File: config.mk
export PLATFORM = asap7
export DESIGN_NAME = port_scheduler_flat
export DESIGN_NICKNAME = d
export VERILOG_FILES = /design/src/rtl/router_pkg.sv /design/src/rtl/port_scheduler_if.sv /design/src/rtl/port_scheduler_rr_pick.sv /design/src/rtl/port_scheduler.sv /design/src/flat_wrapper.sv
export SDC_FILE = /design/constraint.sdc
export NUM_CORES = 1
export LEC_CHECK = 0
export ABC_AREA = 1
export BUFFER_PORTS_ARGS = -buffer_cell BUFx2_ASAP7_75t_R
export CORE_MARGIN = 1.2
export CORE_UTILIZATION = 50
export CORNER = TC
export CTS_CLUSTER_DIAMETER = 30
export DETAILED_ROUTE_END_ITERATION = 8
export PLACE_DENSITY = 0.8
export SYNTH_ARGS = -nofsm -noshare
export SYNTH_HDL_FRONTEND = slang
export SYNTH_SLANG_ARGS = --single-unit
export TNS_END_PERCENT = 30
File: constraint.sdc
# times in ps, capacitances in fF
create_clock -name clock -period 790 [get_ports clock]
set_input_delay 118.5 -clock clock [delete_from_list [all_inputs] [get_ports clock]]
set_output_delay 118.5 -clock clock [all_outputs]
set_load 0.5 [all_outputs]
File: src/rtl/router_pkg.sv
`default_nettype none
// ============================================================================
// Module   : router_pkg
// Purpose  : Shared defaults, scheduler state encoding and width helper.
// Revision : 1.0
// ============================================================================
package router_pkg;

    localparam int NPORTS_DEF = 8;
    localparam int ADDR_W_DEF = 4;

    typedef enum logic [1:0] {
        IDLE  = 2'd0,
        WAIT  = 2'd1,
        GRANT = 2'd2
    } state_e;

    function automatic int ptr_width(input int n);
        return (n > 1) ? $clog2(n) : 1;
    endfunction

endpackage
`default_nettype wire

File: src/rtl/port_scheduler_if.sv
`default_nettype none
// ============================================================================
// Module   : port_scheduler_if
// Purpose  : Request/grant bundle between the input ports and the scheduler.
// Revision : 1.0
// ============================================================================
interface port_scheduler_if
    import router_pkg::*;
#(
    parameter int NPORTS = NPORTS_DEF,
    parameter int ADDR_W = ADDR_W_DEF
) ();

    logic [NPORTS-1:0]        req;
    logic [NPORTS*ADDR_W-1:0] addr;
    logic [NPORTS-1:0]        mask;
    logic [NPORTS-1:0]        fifo_full;
    logic [NPORTS-1:0]        grant;
    logic [NPORTS-1:0]        push;
    logic                     drop;
    logic                     skip;
    logic                     busy;

    modport master (
        output req, addr, mask, fifo_full,
        input  grant, push, drop, skip, busy
    );

    modport slave (
        input  req, addr, mask, fifo_full,
        output grant, push, drop, skip, busy
    );

endinterface
`default_nettype wire

File: src/rtl/port_scheduler_rr_pick.sv
`default_nettype none
// ============================================================================
// Module   : rr_pick
// Purpose  : Rotate-priority encoder: first set bit scanning from ptr upward.
// Revision : 1.0
// ============================================================================
module rr_pick
    import router_pkg::*;
#(
    parameter int NPORTS = NPORTS_DEF,
    parameter int PW     = ptr_width(NPORTS)
) (
    input  logic [NPORTS-1:0] eligible,
    input  logic [PW-1:0]     ptr,
    output logic              found,
    output logic [PW-1:0]     index
);

    logic [NPORTS-1:0] rotated;
    logic [PW:0]       offset;
    logic [PW:0]       sum;

    always_comb begin
        // Bit k of the rotated vector is port (ptr + k) mod NPORTS.
        rotated = NPORTS'({eligible, eligible} >> ptr);
        found   = 1'b0;
        offset  = '0;
        for (int k = NPORTS - 1; k >= 0; k--) begin
            if (rotated[k]) begin
                found  = 1'b1;
                offset = (PW+1)'(k);
            end
        end
        sum   = {1'b0, ptr} + offset;
        index = (sum >= (PW+1)'(NPORTS)) ? PW'(sum - (PW+1)'(NPORTS)) : PW'(sum);
    end

endmodule
`default_nettype wire

File: src/rtl/port_scheduler.sv
`default_nettype none
// ============================================================================
// Module   : port_scheduler
// Purpose  : Round-robin switch-slot scheduler with FIFO backpressure, bounded
//            wait/skip and drop of illegal destinations.
// Revision : 1.0
// ============================================================================
module port_scheduler
    import router_pkg::*;
#(
    parameter int NPORTS   = NPORTS_DEF,
    parameter int ADDR_W   = ADDR_W_DEF,
    parameter int MAX_WAIT = 16
) (
    input  logic       clock,
    input  logic       reset,
    port_scheduler_if.slave bus
);

    localparam int PW = ptr_width(NPORTS);
    localparam int CW = (MAX_WAIT > 1) ? $clog2(MAX_WAIT) : 1;

    localparam logic [1:0]    S_IDLE    = 2'(IDLE);
    localparam logic [1:0]    S_WAIT    = 2'(WAIT);
    localparam logic [1:0]    S_GRANT   = 2'(GRANT);
    localparam logic [CW-1:0] WAIT_LAST = CW'(MAX_WAIT - 1);
    localparam logic [PW-1:0] PTR_LAST  = PW'(NPORTS - 1);

    logic [1:0]        state;
    logic [PW-1:0]     ptr;
    logic [PW-1:0]     sel;
    logic [ADDR_W-1:0] dest;
    logic              drop_flag;
    logic [CW-1:0]     wait_cnt;
    logic              skip_q;

    logic [ADDR_W-1:0] addr_arr [NPORTS];
    logic [NPORTS-1:0] eligible;
    logic [NPORTS-1:0] cand_hot;
    logic [NPORTS-1:0] dest_hot;
    logic [NPORTS-1:0] grant_vec;
    logic [NPORTS-1:0] push_vec;
    logic [ADDR_W-1:0] cand_addr;
    logic [PW-1:0]     pick;
    logic [PW-1:0]     ptr_after_sel;
    logic              found;
    logic              cand_legal;
    logic              cand_full;
    logic              dest_full;
    logic              sel_live;

    genvar i;
    generate
        for (i = 0; i < NPORTS; i++) begin : g_port
            assign addr_arr[i]  = bus.addr[i*ADDR_W +: ADDR_W];
            assign cand_hot[i]  = (cand_addr == ADDR_W'(i));
            assign dest_hot[i]  = (dest == ADDR_W'(i));
            assign grant_vec[i] = (state == S_GRANT) && (sel == PW'(i));
            assign push_vec[i]  = (state == S_GRANT) && !drop_flag && dest_hot[i];
        end
    endgenerate

    assign eligible = bus.req & ~bus.mask;

    rr_pick #(
        .NPORTS (NPORTS),
        .PW     (PW)
    ) u_rr_pick (
        .eligible (eligible),
        .ptr      (ptr),
        .found    (found),
        .index    (pick)
    );

    // A destination outside the one-hot decode range is an illegal address.
    assign cand_addr     = addr_arr[pick];
    assign cand_legal    = |cand_hot;
    assign cand_full     = |(bus.fifo_full & cand_hot);
    assign dest_full     = |(bus.fifo_full & dest_hot);
    assign sel_live      = bus.req[sel] & ~bus.mask[sel];
    assign ptr_after_sel = (sel == PTR_LAST) ? '0 : sel + PW'(1);

    always_ff @(posedge clock) begin
        if (reset) begin
            state     <= S_IDLE;
            ptr       <= '0;
            sel       <= '0;
            dest      <= '0;
            drop_flag <= 1'b0;
            wait_cnt  <= '0;
            skip_q    <= 1'b0;
        end else begin
            skip_q <= 1'b0;
            case (state)
                S_IDLE: begin
                    if (found) begin
                        sel       <= pick;
                        dest      <= cand_addr;
                        drop_flag <= !cand_legal;
                        wait_cnt  <= '0;
                        state     <= (cand_legal && cand_full) ? S_WAIT : S_GRANT;
                    end
                end
                S_WAIT: begin
                    if (!sel_live) begin
                        state <= S_IDLE;
                    end else if (!dest_full) begin
                        state <= S_GRANT;
                    end else if (wait_cnt == WAIT_LAST) begin
                        state  <= S_IDLE;
                        skip_q <= 1'b1;
                        ptr    <= ptr_after_sel;
                    end else begin
                        wait_cnt <= wait_cnt + CW'(1);
                    end
                end
                S_GRANT: begin
                    ptr   <= ptr_after_sel;
                    state <= S_IDLE;
                end
                default: state <= S_IDLE;
            endcase
        end
    end

    assign bus.grant = grant_vec;
    assign bus.push  = push_vec;
    assign bus.drop  = (state == S_GRANT) && drop_flag;
    assign bus.skip  = skip_q;
    assign bus.busy  = (state != S_IDLE);

endmodule
`default_nettype wire

File: src/flat_wrapper.sv
// flat-port wrapper written by rule: the top's interface ports become plain ports
module port_scheduler_flat import router_pkg::*;
#(
    parameter int NPORTS   = NPORTS_DEF,
    parameter int ADDR_W   = ADDR_W_DEF,
    parameter int MAX_WAIT = 16
)
  (clock, reset, bus_req, bus_addr, bus_mask, bus_fifo_full, bus_grant, bus_push, bus_drop, bus_skip, bus_busy);
  port_scheduler_if #(.NPORTS(NPORTS), .ADDR_W(ADDR_W)) bus_i ();
  input  logic clock;
  input  logic reset;
  input wire logic [$bits(bus_i.req)-1:0] bus_req;
  input wire logic [$bits(bus_i.addr)-1:0] bus_addr;
  input wire logic [$bits(bus_i.mask)-1:0] bus_mask;
  input wire logic [$bits(bus_i.fifo_full)-1:0] bus_fifo_full;
  output wire logic [$bits(bus_i.grant)-1:0] bus_grant;
  output wire logic [$bits(bus_i.push)-1:0] bus_push;
  output wire logic [$bits(bus_i.drop)-1:0] bus_drop;
  output wire logic [$bits(bus_i.skip)-1:0] bus_skip;
  output wire logic [$bits(bus_i.busy)-1:0] bus_busy;
  assign bus_i.req = bus_req;
  assign bus_i.addr = bus_addr;
  assign bus_i.mask = bus_mask;
  assign bus_i.fifo_full = bus_fifo_full;
  assign bus_grant = bus_i.grant;
  assign bus_push = bus_i.push;
  assign bus_drop = bus_i.drop;
  assign bus_skip = bus_i.skip;
  assign bus_busy = bus_i.busy;
  port_scheduler #(.NPORTS(NPORTS), .ADDR_W(ADDR_W), .MAX_WAIT(MAX_WAIT)) u_core (.clock(clock), .reset(reset), .bus(bus_i));
endmodule
==> out/qor.log, run 1 <==
INFO  setup_path     cpPeakStageDelay=93ps
INFO  synthesis      syn-mean-instance-area=0.1063squm
INFO  clock_network  clock_sink_total=17
INFO  synthesis      post_synth_inst_count=375
INFO  grt            grt_pass1_wl=1502um
INFO  setup_path     top_fanout_value_on_the_critical_path=16
INFO  synthesis      synth-async-reset-ratio=0%
INFO  clock_network  cts-root-buf=BUFx2
INFO  drt            vias=3507
INFO  drt            routed_wl=924um
INFO  synthesis      synth.most_common_cell=AOI21x1
INFO  setup_path     cp.buffers_inverters=5
INFO  drt            route.detailed.wl_per_inst=1.822um
INFO  final_layout   n_antenna_cell=0
INFO  clock_network  postCtsSetupBuffers=0
INFO  setup_path     crit_arrival=686ps
INFO  floorplan      fp-row-count=32
INFO  floorplan      die-area=128.3squm
INFO  drt            wl_m3=428um
INFO  job            cap_violations=0
INFO  drt            drtIter0Drc=67
INFO  final_layout   drive_gt1_share=33.63%
INFO  synthesis      yosysSeqAreaShare=12.44%
INFO  worst_hold_path min-delay-path-class=reg -> reg
INFO  setup_path     worstSetupStartpointType=flip-flop
INFO  sta            final-hold-violation-count=0
INFO  setup_path     worstSetupPathType=reg -> reg
INFO  floorplan      effective_utilization_at_floorplan=52.10%
INFO  setup_path     crit_required=823ps
INFO  synthesis      netlist.top_cell.by_area=AOI21x1
INFO  clock_network  ctsResizeCount=0
INFO  sta            fmaxAchievable=1533MHz
INFO  synthesis      syn-cell-area=39.86squm
INFO  clock_network  clkLatencyLatePin=46ps
INFO  sta            timing.setup.tns=0ps
INFO  setup_path     worst_path_most_repeated_cell=AOI21x1
INFO  grt            global_route.usage.total=8.817%
INFO  sta            rsz0062_at_grt=false
INFO  grt            grt_overflow=0
INFO  sta            post-route-period-util=82.58%
INFO  synthesis      synth_top_area_share=16.97%
INFO  sta            timing.max_slew.rel_slack=60.19%
INFO  clock_network  cts_buffer_depth=2
INFO  grt            grt_max_degree=18
INFO  synthesis      synth.area.top_cells=AOI21x1 (17%), OAI21x1 (15%), DFFHQNx1 (12%)
INFO  final_layout   fin_nets=503
INFO  drt            drc_errors=0
INFO  placed_design  gpl.final_weighted_congestion=0.5711
INFO  floorplan      pin_count=77
INFO  synthesis      synth.cells.most_frequent=AOI21x1 (58), INVx1 (56), OAI21x1 (51), OA21x2 (31), NOR2x1 (23)
INFO  clock_network  tritoncts=done
INFO  synthesis      yosysUniqueCellTypes=35
INFO  clock_network  h-tree-depth=1
INFO  floorplan      die-width=11.33um
INFO  synthesis      postSynthRegisterBits=17
INFO  setup_path     path_delay_family=compound AO/OA/AOI/OAI gates
INFO  clock_network  cts_hold_repair.buffers=0
INFO  sta            measured_slew_at_the_worst_slew_check_pin=127.4ps
INFO  setup_path     worst-r2r-cell-count=21
INFO  sta            largest_clock_skew_in_the_final_design=3.576ps
INFO  grt            grt_pass1_vias=3339
INFO  setup_path     worstPathCellList=BUFx3, AOI21x1, INVx1, AOI21x1, OA21x2, NOR2x1, OAI21x1, NAND3x2, FAx1, BUFx3, INVx1, AOI21x1, AOI21x1, NAND2x1, AND2x2, OAI21x1, OAI21x1, NOR2x1, INVx2, NAND2x1, AOI21x1
INFO  setup_path     worst-path-stages=21
INFO  final_layout   n_fill_cell=433
INFO  worst_hold_path worstHoldPathCells=2
INFO  final_layout   areaGrowthSynthToFinish=15.80%
INFO  synthesis      syn_nets=434
INFO  setup_path     end_kind=flip-flop
INFO  setup_path     critical_path.slowest_cell=DFFHQNx1
INFO  drt            first_pass_iters=4
INFO  floorplan      fp.coreArea=76.52squm
INFO  sta            min_period=652.4ps
INFO  sta            setup_violations=0
INFO  sta            slew_viol_final=0
INFO  drt            wirelength_m2=353um
INFO  floorplan      die-height=11.33um
INFO  synthesis      postSynth.topFlopCell=DFFHQNx1
INFO  clock_network  cts_made_buffers=3
INFO  clock_network  worst_setup_hold_path_clk_slew=32ps
INFO  drt            ant_nets=0
INFO  synthesis      synth_warnings=1
INFO  placed_design  port-buffer-count=76
INFO  run_status     result_of_the_run=finished clean
INFO  drt            drt-vias-per-instance=6.917
INFO  drt            wl_m4=125um
INFO  placed_design  hpwlAfterDp=789.9um
[cells in the final DEF (no fill, tap or decap), types with 2 or more instances in the layout]
cell type,instances
DFFHQNx1,17
INVx1,56
AO22x1,2
AND3x1,21
AO21x1,21
AND2x2,14
OA211x2,3
OA21x2,31
AND4x1,7
XOR2x2,3
INVx2,3
NOR2x1,23
OR3x1,6
NAND2x2,5
AND5x1,6
OAI21x1,51
NAND3x1,2
BUFx2,79
BUFx3,4
AOI22x1,2
OR2x2,2
NAND2x1,16
AOI21x1,58
AO221x1,2
[layout make-up]
type	instances	area (sq um)	share of cell area (%)
clock buffers	4	0.4228	0.9160
well taps	64	1.866	4.043
flip-flops and latches	17	4.957	10.74
inverters	60	2.814	6.096
multi-input cells	282	30.21	65.45
repair buffers	80	5.890	12.76
[layer usage]
layer | track usage [%] | part of all wire (%) | vias up
M7 | 0 | 0 | -
M6 | 0 | 0 | 0
M5 | 1.389 | 1.7 | 0
M4 | 3.193 | 14 | 23
M3 | 17.43 | 46 | 234
M2 | 20.59 | 38 | 1820
M1 | - | - | 1430
[final timing paths]
kind                                   startpoint                              end  slack [ps]
setup / recovery       u_core.ptr[0]$_SDFFE_PP0P_     u_core.state[0]$_SDFFE_PP0P_         138
hold / removal    u_core.wait_cnt[2]$_SDFFE_PP0P_  u_core.wait_cnt[2]$_SDFFE_PP0P_          65
hold reg to reg   u_core.wait_cnt[2]$_SDFFE_PP0P_  u_core.wait_cnt[2]$_SDFFE_PP0P_          65
setup reg to reg       u_core.ptr[0]$_SDFFE_PP0P_     u_core.state[0]$_SDFFE_PP0P_         138
[worst reg2reg max path: cells and delay by family (launching register included)]
| family | cells | stage delay [ps] |
|---|---|---|
| DFF | 1 | 92 |
| and+or+nand+nor | 6 | 141 |
| buffers and inverters | 5 | 169 |
| AOI/OAI and AO/OA | 9 | 181 |
| adders and majority gates | 1 | 58 |
[stage by stage]
stage	hold WS (ps)	cells	setup WS [ps]	util [%]	cell area, sq um
finish	65.49	507	137.6	60.33	46.16
global route	67.96	507	107.1	60.33	46.16
CTS	66.41	507	141.1	60.33	46.16
detailed placement	67.88	503	135.4	59.78	45.74
global placement	65.85	503	146.9	59.78	45.74
floorplan	64.31	375	190.7	-	39.86
[logic make-up (layout without fill, tap and decap cells)]
kind of cell,after synthesis,in the layout,synth area share [%]
adders and majority gates,1,1,0.5121
and+or+nand+nor,106,106,25.93
AOI/OAI and AO/OA,171,171,47.73
buffers and inverters,76,144,11.78
xor gates and xnor gates,4,4,1.609
DFF,17,17,12.44
[state kept, by name, indices dropped and copies added (netlist names)]
register / cells
u_core.wait_cnt: 4
u_core.state: 2
u_core.ptr: 3
u_core.drop_flag: 1
u_core.bus.skip: 1
u_core.sel: 3
u_core.dest: 3
Power of run 1 is not shown: default switching activity piles up to over one toggle a cycle in this logic, so the estimate is an artifact.
==> inputs of run 2 (changes only) <==
Clock period 790 ps to 650 ps, I/O delays scaled along.
==> run 2 against run 1 <==
Net effect: flip-flop and latch count unchanged; utilization about the same; global-route usage up 0.11 points; via count about the same; critical path type unchanged; highest routed layer unchanged.
==> out/qor.log, run 2 (same netlist as run 1, synthesis figures left out) <==
INFO  clock_network  clock_sink_total=17 [unchanged]
INFO  clock_network  tritoncts=done
INFO  drt            route.detailed.wl_per_inst=1.821um [-0.11%]
INFO  drt            first_pass_iters=3 [-1]
INFO  sta            fin_worst_hold_slack=65.54ps [+0.05050 ps]
INFO  sta            measured_slew_at_the_worst_slew_check_pin=125.8ps [-1.625 ps]
INFO  drt            routed_wl=923um [-0.11%]
INFO  floorplan      effective_utilization_at_floorplan=52.10% [unchanged]
INFO  placed_design  port-buffer-count=76 [unchanged]
INFO  clock_network  cts_made_buffers=3 [unchanged]
INFO  setup_path     worst_path_most_repeated_cell=AOI21x1
INFO  drt            vias=3510 [+0.086%]
INFO  sta            slew_viol_final=0 [unchanged]
INFO  grt            grt_pass1_vias=3337 [-0.060%]
INFO  drt            drc_errors=0 [unchanged]
INFO  final_layout   n_fill_cell=430 [-0.69%]
INFO  setup_path     worstSetupPathType=reg -> reg
INFO  grt            grt_max_degree=19 [+1]
INFO  final_layout   areaGrowthSynthToFinish=15.84% [about the same]
INFO  setup_path     critical_path.slowest_cell=FAx1
INFO  final_layout   layout.cells.most_common_list=BUFx2 (79), AOI21x1 (58), INVx1 (55)
INFO  grt            global_route.usage.total=8.930% [+0.11 points]
INFO  final_layout   top_register=u_core.wait_cnt
INFO  floorplan      die-area=128.3squm [unchanged]
INFO  drt            drtIter0Drc=50 [-25%]
INFO  sta            final-hold-violation-count=0 [unchanged]
INFO  sta            largest_clock_skew_in_the_final_design=4.857ps [+1.280 ps]
INFO  placed_design  hpwlAfterDp=786.6um [-0.42%]
INFO  clock_network  cts_buffer_depth=2 [unchanged]
INFO  final_layout   finalNonFillerCells=507 [unchanged]
INFO  sta            post-route-period-util=94.12% [+12 points]
INFO  clock_network  clkLatencyLatePin=46ps [about the same]
INFO  sta            timing.max_slew.rel_slack=60.70% [+0.51 points]
INFO  grt            grt_overflow=0 [unchanged]
INFO  setup_path     top_fanout_value_on_the_critical_path=18 [+2]
INFO  grt            grt_pass1_wl=1531um [+1.9%]
INFO  setup_path     worstReg2RegStart=u_core.ptr[0]$_SDFFE_PP0P_
INFO  floorplan      fp.coreArea=76.52squm [unchanged]
INFO  setup_path     worstSetupStartpointType=flip-flop
INFO  setup_path     path_delay_family=compound AO/OA/AOI/OAI gates
INFO  final_layout   drive_gt1_share=33.86% [+0.23 points]
INFO  placed_design  number_of_instances_in_the_placed_design=503 [unchanged]
INFO  worst_hold_path worstHoldStart=u_core.wait_cnt[2]$_SDFFE_PP0P_
INFO  worst_hold_path min-delay-path-class=reg -> reg
INFO  worst_hold_path worstHoldPathCells=2 [unchanged]
INFO  worst_hold_path timing.hold.worst_endpoint=u_core.wait_cnt[2]$_SDFFE_PP0P_
INFO  final_layout   final_common_cell=BUFx2
INFO  run_status     result_of_the_run=finished clean
INFO  setup_path     crit_required=684ps [-140 ps]
INFO  clock_network  cts-root-buf=BUFx2
INFO  setup_path     worstReg2RegEnd=u_core.state[0]$_SDFFE_PP0P_
INFO  final_layout   layout.core_utilization=60.35% [about the same]
INFO  sta            setup_violations=0 [unchanged]
INFO  clock_network  h-tree-depth=1 [unchanged]
INFO  floorplan      die-width=11.33um [unchanged]
INFO  setup_path     worst-r2r-cell-count=21 [unchanged]
INFO  setup_path     cp.buffers_inverters=4 [-1]
INFO  sta            timing.setup.tns=0ps [unchanged]
INFO  floorplan      pin_count=77 [unchanged]
INFO  sta            min_period=611.8ps [-40.56 ps]
INFO  clock_network  worst_setup_hold_path_clk_slew=33ps [about the same]
INFO  setup_path     crit_arrival=645ps [-40 ps]
INFO  floorplan      fp-row-count=32 [unchanged]
INFO  drt            ant_nets=0 [unchanged]
INFO  setup_path     end_kind=flip-flop
INFO  drt            drt-vias-per-instance=6.923 [about the same]
INFO  floorplan      die-height=11.33um [unchanged]
INFO  sta            fmaxAchievable=1634MHz [+6.6%]
INFO  final_layout   number_of_flip_flops_in_the_largest_register=4 [unchanged]
INFO  setup_path     setup.reg_to_reg.worst_slack=38ps [-99 ps]
INFO  setup_path     worstPathCellList=BUFx3, INVx11, AOI21x1, OAI21x1, AO21x1, AND2x2, AOI21x1, OAI21x1, NAND3x2, FAx1, BUFx3, AOI21x1, AOI21x1, NAND2x2, AND2x2, OAI21x1, OAI21x1, NOR2x1, INVx2, NAND2x1, AOI21x1
INFO  job            cap_violations=0 [unchanged]
INFO  final_layout   n_antenna_cell=0 [unchanged]
INFO  final_layout   fin_nets=503 [unchanged]
INFO  sta            rsz0062_at_grt=false
INFO  setup_path     cpPeakStageDelay=80ps [-13 ps]
INFO  placed_design  gpl.final_weighted_congestion=0.6077 [+6.4%]
==> run 2: per-layer routing <==
metal,vias up,wire [um],global-route usage (%)
M7,-,0,0
M6,0,0,0
M5,0,9,0.9921
M4,20,116,3.384
M3,222,430,17.47
M2,1838,366,21.26
M1,1430,-,-
==> run 2: what timing repair did <==
action | in CTS | in global routing
resized for setup | 0 | 1
hold buffers | 0 | 0
setup endpoints to repair | 0 | 1
setup buffers | 0 | 0
==> run 2: worst max-delay path by stage <==
stage                               startpoint  cells past startpoint                            to  slack [ps]
floorplan           u_core.ptr[1]$_SDFFE_PP0P_                     23  u_core.state[0]$_SDFFE_PP0P_          63
global placement                   bus_mask[6]                     21  u_core.state[0]$_SDFFE_PP0P_          48
detailed placement                 bus_mask[4]                     21  u_core.state[0]$_SDFFE_PP0P_          39
CTS                 u_core.ptr[0]$_SDFFE_PP0P_                     21  u_core.state[0]$_SDFFE_PP0P_          40
global route        u_core.ptr[0]$_SDFFE_PP0P_                     21  u_core.state[0]$_SDFFE_PP0P_           6
finish              u_core.ptr[0]$_SDFFE_PP0P_                     21  u_core.state[0]$_SDFFE_PP0P_          38
==> run 2: stage by stage <==
stage / area, sq um / setup slack [ps]
finish: 46.17 / 38.19
global route: 46.17 / 5.919
CTS: 46.16 / 40.08
detailed placement: 45.74 / 38.78
global placement: 45.74 / 48.19
floorplan: 39.86 / 63.10
==> run 2: cell type report <==
| type | instances | area, sq um | area share [%] |
|---|---|---|---|
| multi-input combinational | 282 | 30.21 | 65.42 |
| timing repair buffer | 80 | 5.890 | 12.76 |
| sequential | 17 | 4.957 | 10.74 |
| inverter | 60 | 2.829 | 6.126 |
| tap | 64 | 1.866 | 4.042 |
| clock buffer | 4 | 0.4228 | 0.9157 |
==> run 2: worst register-to-register path, stage by stage (launching register included) <==
cell and delay (ps):
DFFHQNx1 54, BUFx3 53, INVx11 37, AOI21x1 29
OAI21x1 17, AO21x1 26, AND2x2 27, AOI21x1 16
OAI21x1 17, NAND3x2 40, FAx1 80, BUFx3 42
AOI21x1 19, AOI21x1 16, NAND2x2 20, AND2x2 31
OAI21x1 12, OAI21x1 14, NOR2x1 18, INVx2 11
NAND2x1 10, AOI21x1 12
Power of run 2 is left out for the same reason.
==> inputs of run 3 (changes only) <==
Settings changed: ABC_AREA 1 to default, ABC_CLOCK_PERIOD_IN_PS from default to 650.
==> run 3 against run 2 <==
Net effect: first-iteration DRC count rose by 120%; sequential share of layout area rose by 0.060 points; non-clock buffer count grew 10; routed wire length shrank 1.1%; final cell count fell by 1.6%; flip-flop and latch count stayed put; utilization barely moved.
==> out/qor.log, run 3 <==
INFO  final_layout   post_route_cell_area=46.19squm [about the same]
INFO  sta            setup_violations=0 [unchanged]
INFO  setup_path     critical_path.slowest_cell=DFFHQNx2
INFO  clock_network  worst_setup_hold_path_clk_slew=30ps [-3 ps]
INFO  floorplan      die-width=11.34um [+0.11%]
INFO  placed_design  placement.setup.worst_slack=-4.057ps [-42.84 ps]
INFO  synthesis      postSynthRegisterBits=17 [unchanged]
INFO  clock_network  clkLatencyLatePin=45ps [about the same]
INFO  setup_path     end_kind=flip-flop
INFO  grt            grt_pass1_vias=3416 [+2.4%]
INFO  setup_path     path_delay_family=simple AND/OR/NAND/NOR gates
INFO  power          power_frac_clock=2.6%
INFO  placed_design  port-buffer-count=76 [unchanged]
INFO  final_layout   number_of_flip_flops_in_the_largest_register=4 [unchanged]
INFO  sta            worst_slack=18.87ps [-19.31 ps]
INFO  placed_design  gpl.final_weighted_congestion=0.5464 [-10%]
INFO  clock_network  cts-root-buf=BUFx2
INFO  floorplan      fp-row-count=32 [unchanged]
INFO  sta            post-route-period-util=97.10% [+3.0 points]
INFO  setup_path     worstReg2RegEnd=u_core.state[1]$_SDFFE_PP0P_
INFO  final_layout   top_register=u_core.wait_cnt
INFO  final_layout   fin_nets=495 [-1.6%]
INFO  setup_path     crit_required=683ps [about the same]
INFO  setup_path     setup.worst_path.end=u_core.state[1]$_SDFFE_PP0P_
INFO  power          power_per_cell_area=13330mW/mm^2
INFO  job            cap_violations=0 [unchanged]
INFO  power          power.combinational.fraction=87.5%
INFO  synthesis      netlist.top_cell.by_area=DFFHQNx1
INFO  clock_network  cts_hold_repair.buffers=0 [unchanged]
INFO  floorplan      pin_count=77 [unchanged]
INFO  final_layout   layout.core_utilization=60.37% [about the same]
INFO  sta            slew_viol_final=0 [unchanged]
INFO  power          switching_share=48.84%
INFO  setup_path     worstSetupPathType=reg -> reg
INFO  grt            grt_pass1_wl=1447um [-5.5%]
INFO  synthesis      post_synth_inst_count=370 [-1.3%]
INFO  setup_path     crit_start=u_core.ptr[0]$_SDFFE_PP0P_
INFO  synthesis      synth.most_common_cell=INVx1
INFO  sta            fmaxAchievable=1584MHz [-3.1%]
INFO  sta            largest_clock_skew_in_the_final_design=3.799ps [-1.057 ps]
INFO  sta            final-hold-violation-count=0 [unchanged]
INFO  power          power.ir.vdd_worst=5.102mV
INFO  clock_network  clock_sink_total=17 [unchanged]
INFO  placed_design  detailed_place.area=45.75squm [about the same]
INFO  drt            ant_nets=0 [unchanged]
INFO  grt            global_route.usage.total=8.377% [-0.55 points]
INFO  floorplan      effective_utilization_at_floorplan=52.23% [+0.13 points]
INFO  grt            grt_max_degree=20 [+1]
INFO  synthesis      synth_top_area_share=12.40% [-4.6 points]
INFO  final_layout   n_antenna_cell=0 [unchanged]
INFO  synthesis      syn-mean-instance-area=0.1080squm [+1.6%]
INFO  setup_path     worst-r2r-cell-count=18 [-14%]
INFO  setup_path     worstSetupStartpointType=flip-flop
INFO  final_layout   final_common_cell=BUFx2
INFO  drt            wirelength_m2=318um [-13%]
INFO  placed_design  hpwlAfterDp=757um [-3.8%]
INFO  final_layout   areaGrowthSynthToFinish=15.58%
INFO  drt            wl_m3=433um [+0.70%]
INFO  floorplan      die-height=11.34um [+0.11%]
INFO  final_layout   drive_gt1_share=43.91% [+10 points]
INFO  setup_path     top_fanout_value_on_the_critical_path=14 [-4]
INFO  grt            grt_overflow=0 [unchanged]
INFO  clock_network  cts_buffer_depth=2 [unchanged]
INFO  sta            rsz0062_at_grt=false
INFO  synthesis      synth.area.top_cells=DFFHQNx1 (12%), OR4x1 (7.2%), AND2x2 (6.6%)
INFO  synthesis      yosysSeqAreaShare=12.40% [-0.032 points]
INFO  sta            measured_slew_at_the_worst_slew_check_pin=160.0ps [+34.26 ps]
INFO  sta            min_period=631.1ps [+19.31 ps]
INFO  synthesis      synth.cells.most_frequent=INVx1 (32), AND2x2 (30), OR3x1 (30), OR4x1 (28), AND4x1 (24)
INFO  worst_hold_path min-delay-path-class=reg -> reg
INFO  final_layout   layout.cells.most_common_list=BUFx2 (80), INVx1 (32), OR3x1 (30), AND2x2 (30), OR4x1 (28)
INFO  drt            drt-vias-per-instance=7.481 [+8.1%]
INFO  clock_network  tritoncts=done
INFO  setup_path     crit_arrival=664ps [+19 ps]
INFO  drt            first_pass_iters=4 [+1]
INFO  clock_network  h-tree-depth=1 [unchanged]
INFO  setup_path     worst-path-stages=18 [-14%]
INFO  floorplan      fp.coreArea=76.52squm [unchanged]
INFO  synthesis      syn-cell-area=39.96squm [+0.26%]
INFO  power          power.share.sequential=10.0%
INFO  setup_path     worst_path_most_repeated_cell=OA211x2
INFO  power          total_switching_power=300.8uW
INFO  clock_network  cts_made_buffers=3 [unchanged]
INFO  drt            drtIter0Drc=110 [+120%]
INFO  synthesis      synth_warnings=1 [unchanged]
INFO  synthesis      syn_nets=429 [-1.2%]
INFO  synthesis      yosysUniqueCellTypes=40 [+14%]
INFO  power          internal_power=315.0uW
INFO  synthesis      synth-async-reset-ratio=0% [unchanged]
INFO  drt            route.detailed.wl_per_inst=1.830um [+0.50%]
INFO  floorplan      die-area=128.6squm [+0.21%]
INFO  setup_path     worstPathCellList=BUFx4f, OR4x1, AND4x1, OR2x2, OA211x2, OA211x2, NOR2x1, OR3x1, FAx1, BUFx3, AND2x2, AO21x1, OR4x1, OA211x2, AOI22x1, AND4x1, AO22x2, OA31x2
INFO  power          leakage=39.03nW
INFO  setup_path     cp.buffers_inverters=2 [-2]
INFO  synthesis      postSynth.topFlopCell=DFFHQNx1
INFO  sta            timing.max_slew.rel_slack=49.99% [-11 points]
INFO  setup_path     worstReg2RegStart=u_core.ptr[0]$_SDFFE_PP0P_
INFO  setup_path     setup.reg_to_reg.worst_slack=19ps [-19 ps]
INFO  drt            drc_errors=0 [unchanged]
INFO  run_status     result_of_the_run=finished clean
INFO  drt            vias=3733 [+6.4%]
INFO  drt            wl_m4=101um [-13%]
INFO  drt            routed_wl=913um [-1.1%]
INFO  setup_path     cpPeakStageDelay=80ps [about the same]
## run 3: changes by cell type in the layout (fill, tap and decap cells not counted), sizes merged, moves of 9 or more
cell | previous run | this run
OA21 | 31 | 18
AND2 | 15 | 31
INV | 60 | 34
BUF | 84 | 94
OR3 | 6 | 30
AND4 | 7 | 25
OA211 | 3 | 16
OAI21 | 51 | 5
AOI21 | 58 | 7
OR2 | 2 | 11
OR4 | 1 | 28
## run 3: cell families (layout without fill, tap and decap cells)
group	Yosys count	count (layout)	share of synthesized area, %
buf+inv	63	128	10.98
simple gates	197	197	46.55
xor+xnor	5	5	2.007
fa+ha+maj	1	1	0.5108
flops	17	17	12.40
compound gates	87	87	27.54
## run 3: final cells by class
class	count	area, sq um
fill	455	30.33
multi-input combinational	290	30.62
clock buffer	4	0.2916
tap	64	1.866
sequential	17	4.986
inverter	34	1.575
timing repair buffer	90	6.853
## run 3: worst min-delay path by stage
| stage | startpoint | end | cells after the start |
|---|---|---|---|
| after floorplan | u_core.wait_cnt[3]$_SDFFE_PP0P_ | u_core.wait_cnt[3]$_SDFFE_PP0P_ | 2 |
| after global placement | u_core.wait_cnt[3]$_SDFFE_PP0P_ | u_core.wait_cnt[3]$_SDFFE_PP0P_ | 2 |
| after detailed placement | u_core.wait_cnt[3]$_SDFFE_PP0P_ | u_core.wait_cnt[3]$_SDFFE_PP0P_ | 2 |
| after CTS | u_core.wait_cnt[3]$_SDFFE_PP0P_ | u_core.wait_cnt[3]$_SDFFE_PP0P_ | 2 |
| after global routing | u_core.wait_cnt[3]$_SDFFE_PP0P_ | u_core.wait_cnt[3]$_SDFFE_PP0P_ | 2 |
| final | u_core.wait_cnt[3]$_SDFFE_PP0P_ | u_core.wait_cnt[3]$_SDFFE_PP0P_ | 2 |
## run 3: power by group through the flow
stage / clock network [mW] / logic (mW) / registers [mW]
6_report: 0.0157 / 0.539 / 0.0613
3_3_place_gp: 0 / 0.526 / 0.0626
5_1_grt: 0.0166 / 0.563 / 0.0623
2_1_floorplan: 0 / 0.500 / 0.0548
3_5_place_dp: 0 / 0.533 / 0.0628
4_1_cts: 0.0157 / 0.535 / 0.0614
## run 3: stage by stage
step                total power, mW  TNS [ps]  std cells  hold slack (ps)
CTS                          0.6118         0        498            64.98
floorplan                    0.5550         0        370            63.21
global route                 0.6414         0        499            68.92
global placement             0.5883         0        494            65.88
finish                       0.6159         0        499            64.85
detailed placement           0.5962    -4.254        494            65.50
## run 3: routing by layer
layer / share of wire [%] / track usage, %
M4: 11 / 2.011
M3: 47 / 16.52
M6: 0 / 0
M7: 0 / 0
M5: 6.5 / 3.274
M2: 35 / 18.81
## run 3: timing repair
item	4_1_cts	5_1_grt
setup endpoints to repair	0	2
gates resized for setup	0	3
setup buffers	0	1
## run 3: worst reg2reg max path, stage delays in order, from the launching register on
cell and delay [ps]:
DFFHQNx2 80, BUFx4f 37, OR4x1 39, AND4x1 25
OR2x2 28, OA211x2 35, OA211x2 35, NOR2x1 13
OR3x1 22, FAx1 43, BUFx3 26, AND2x2 19
AO21x1 21, OR4x1 42, OA211x2 51, AOI22x1 19
AND4x1 35, AO22x2 26, OA31x2 25
Power figures use the tool's default switching activity.
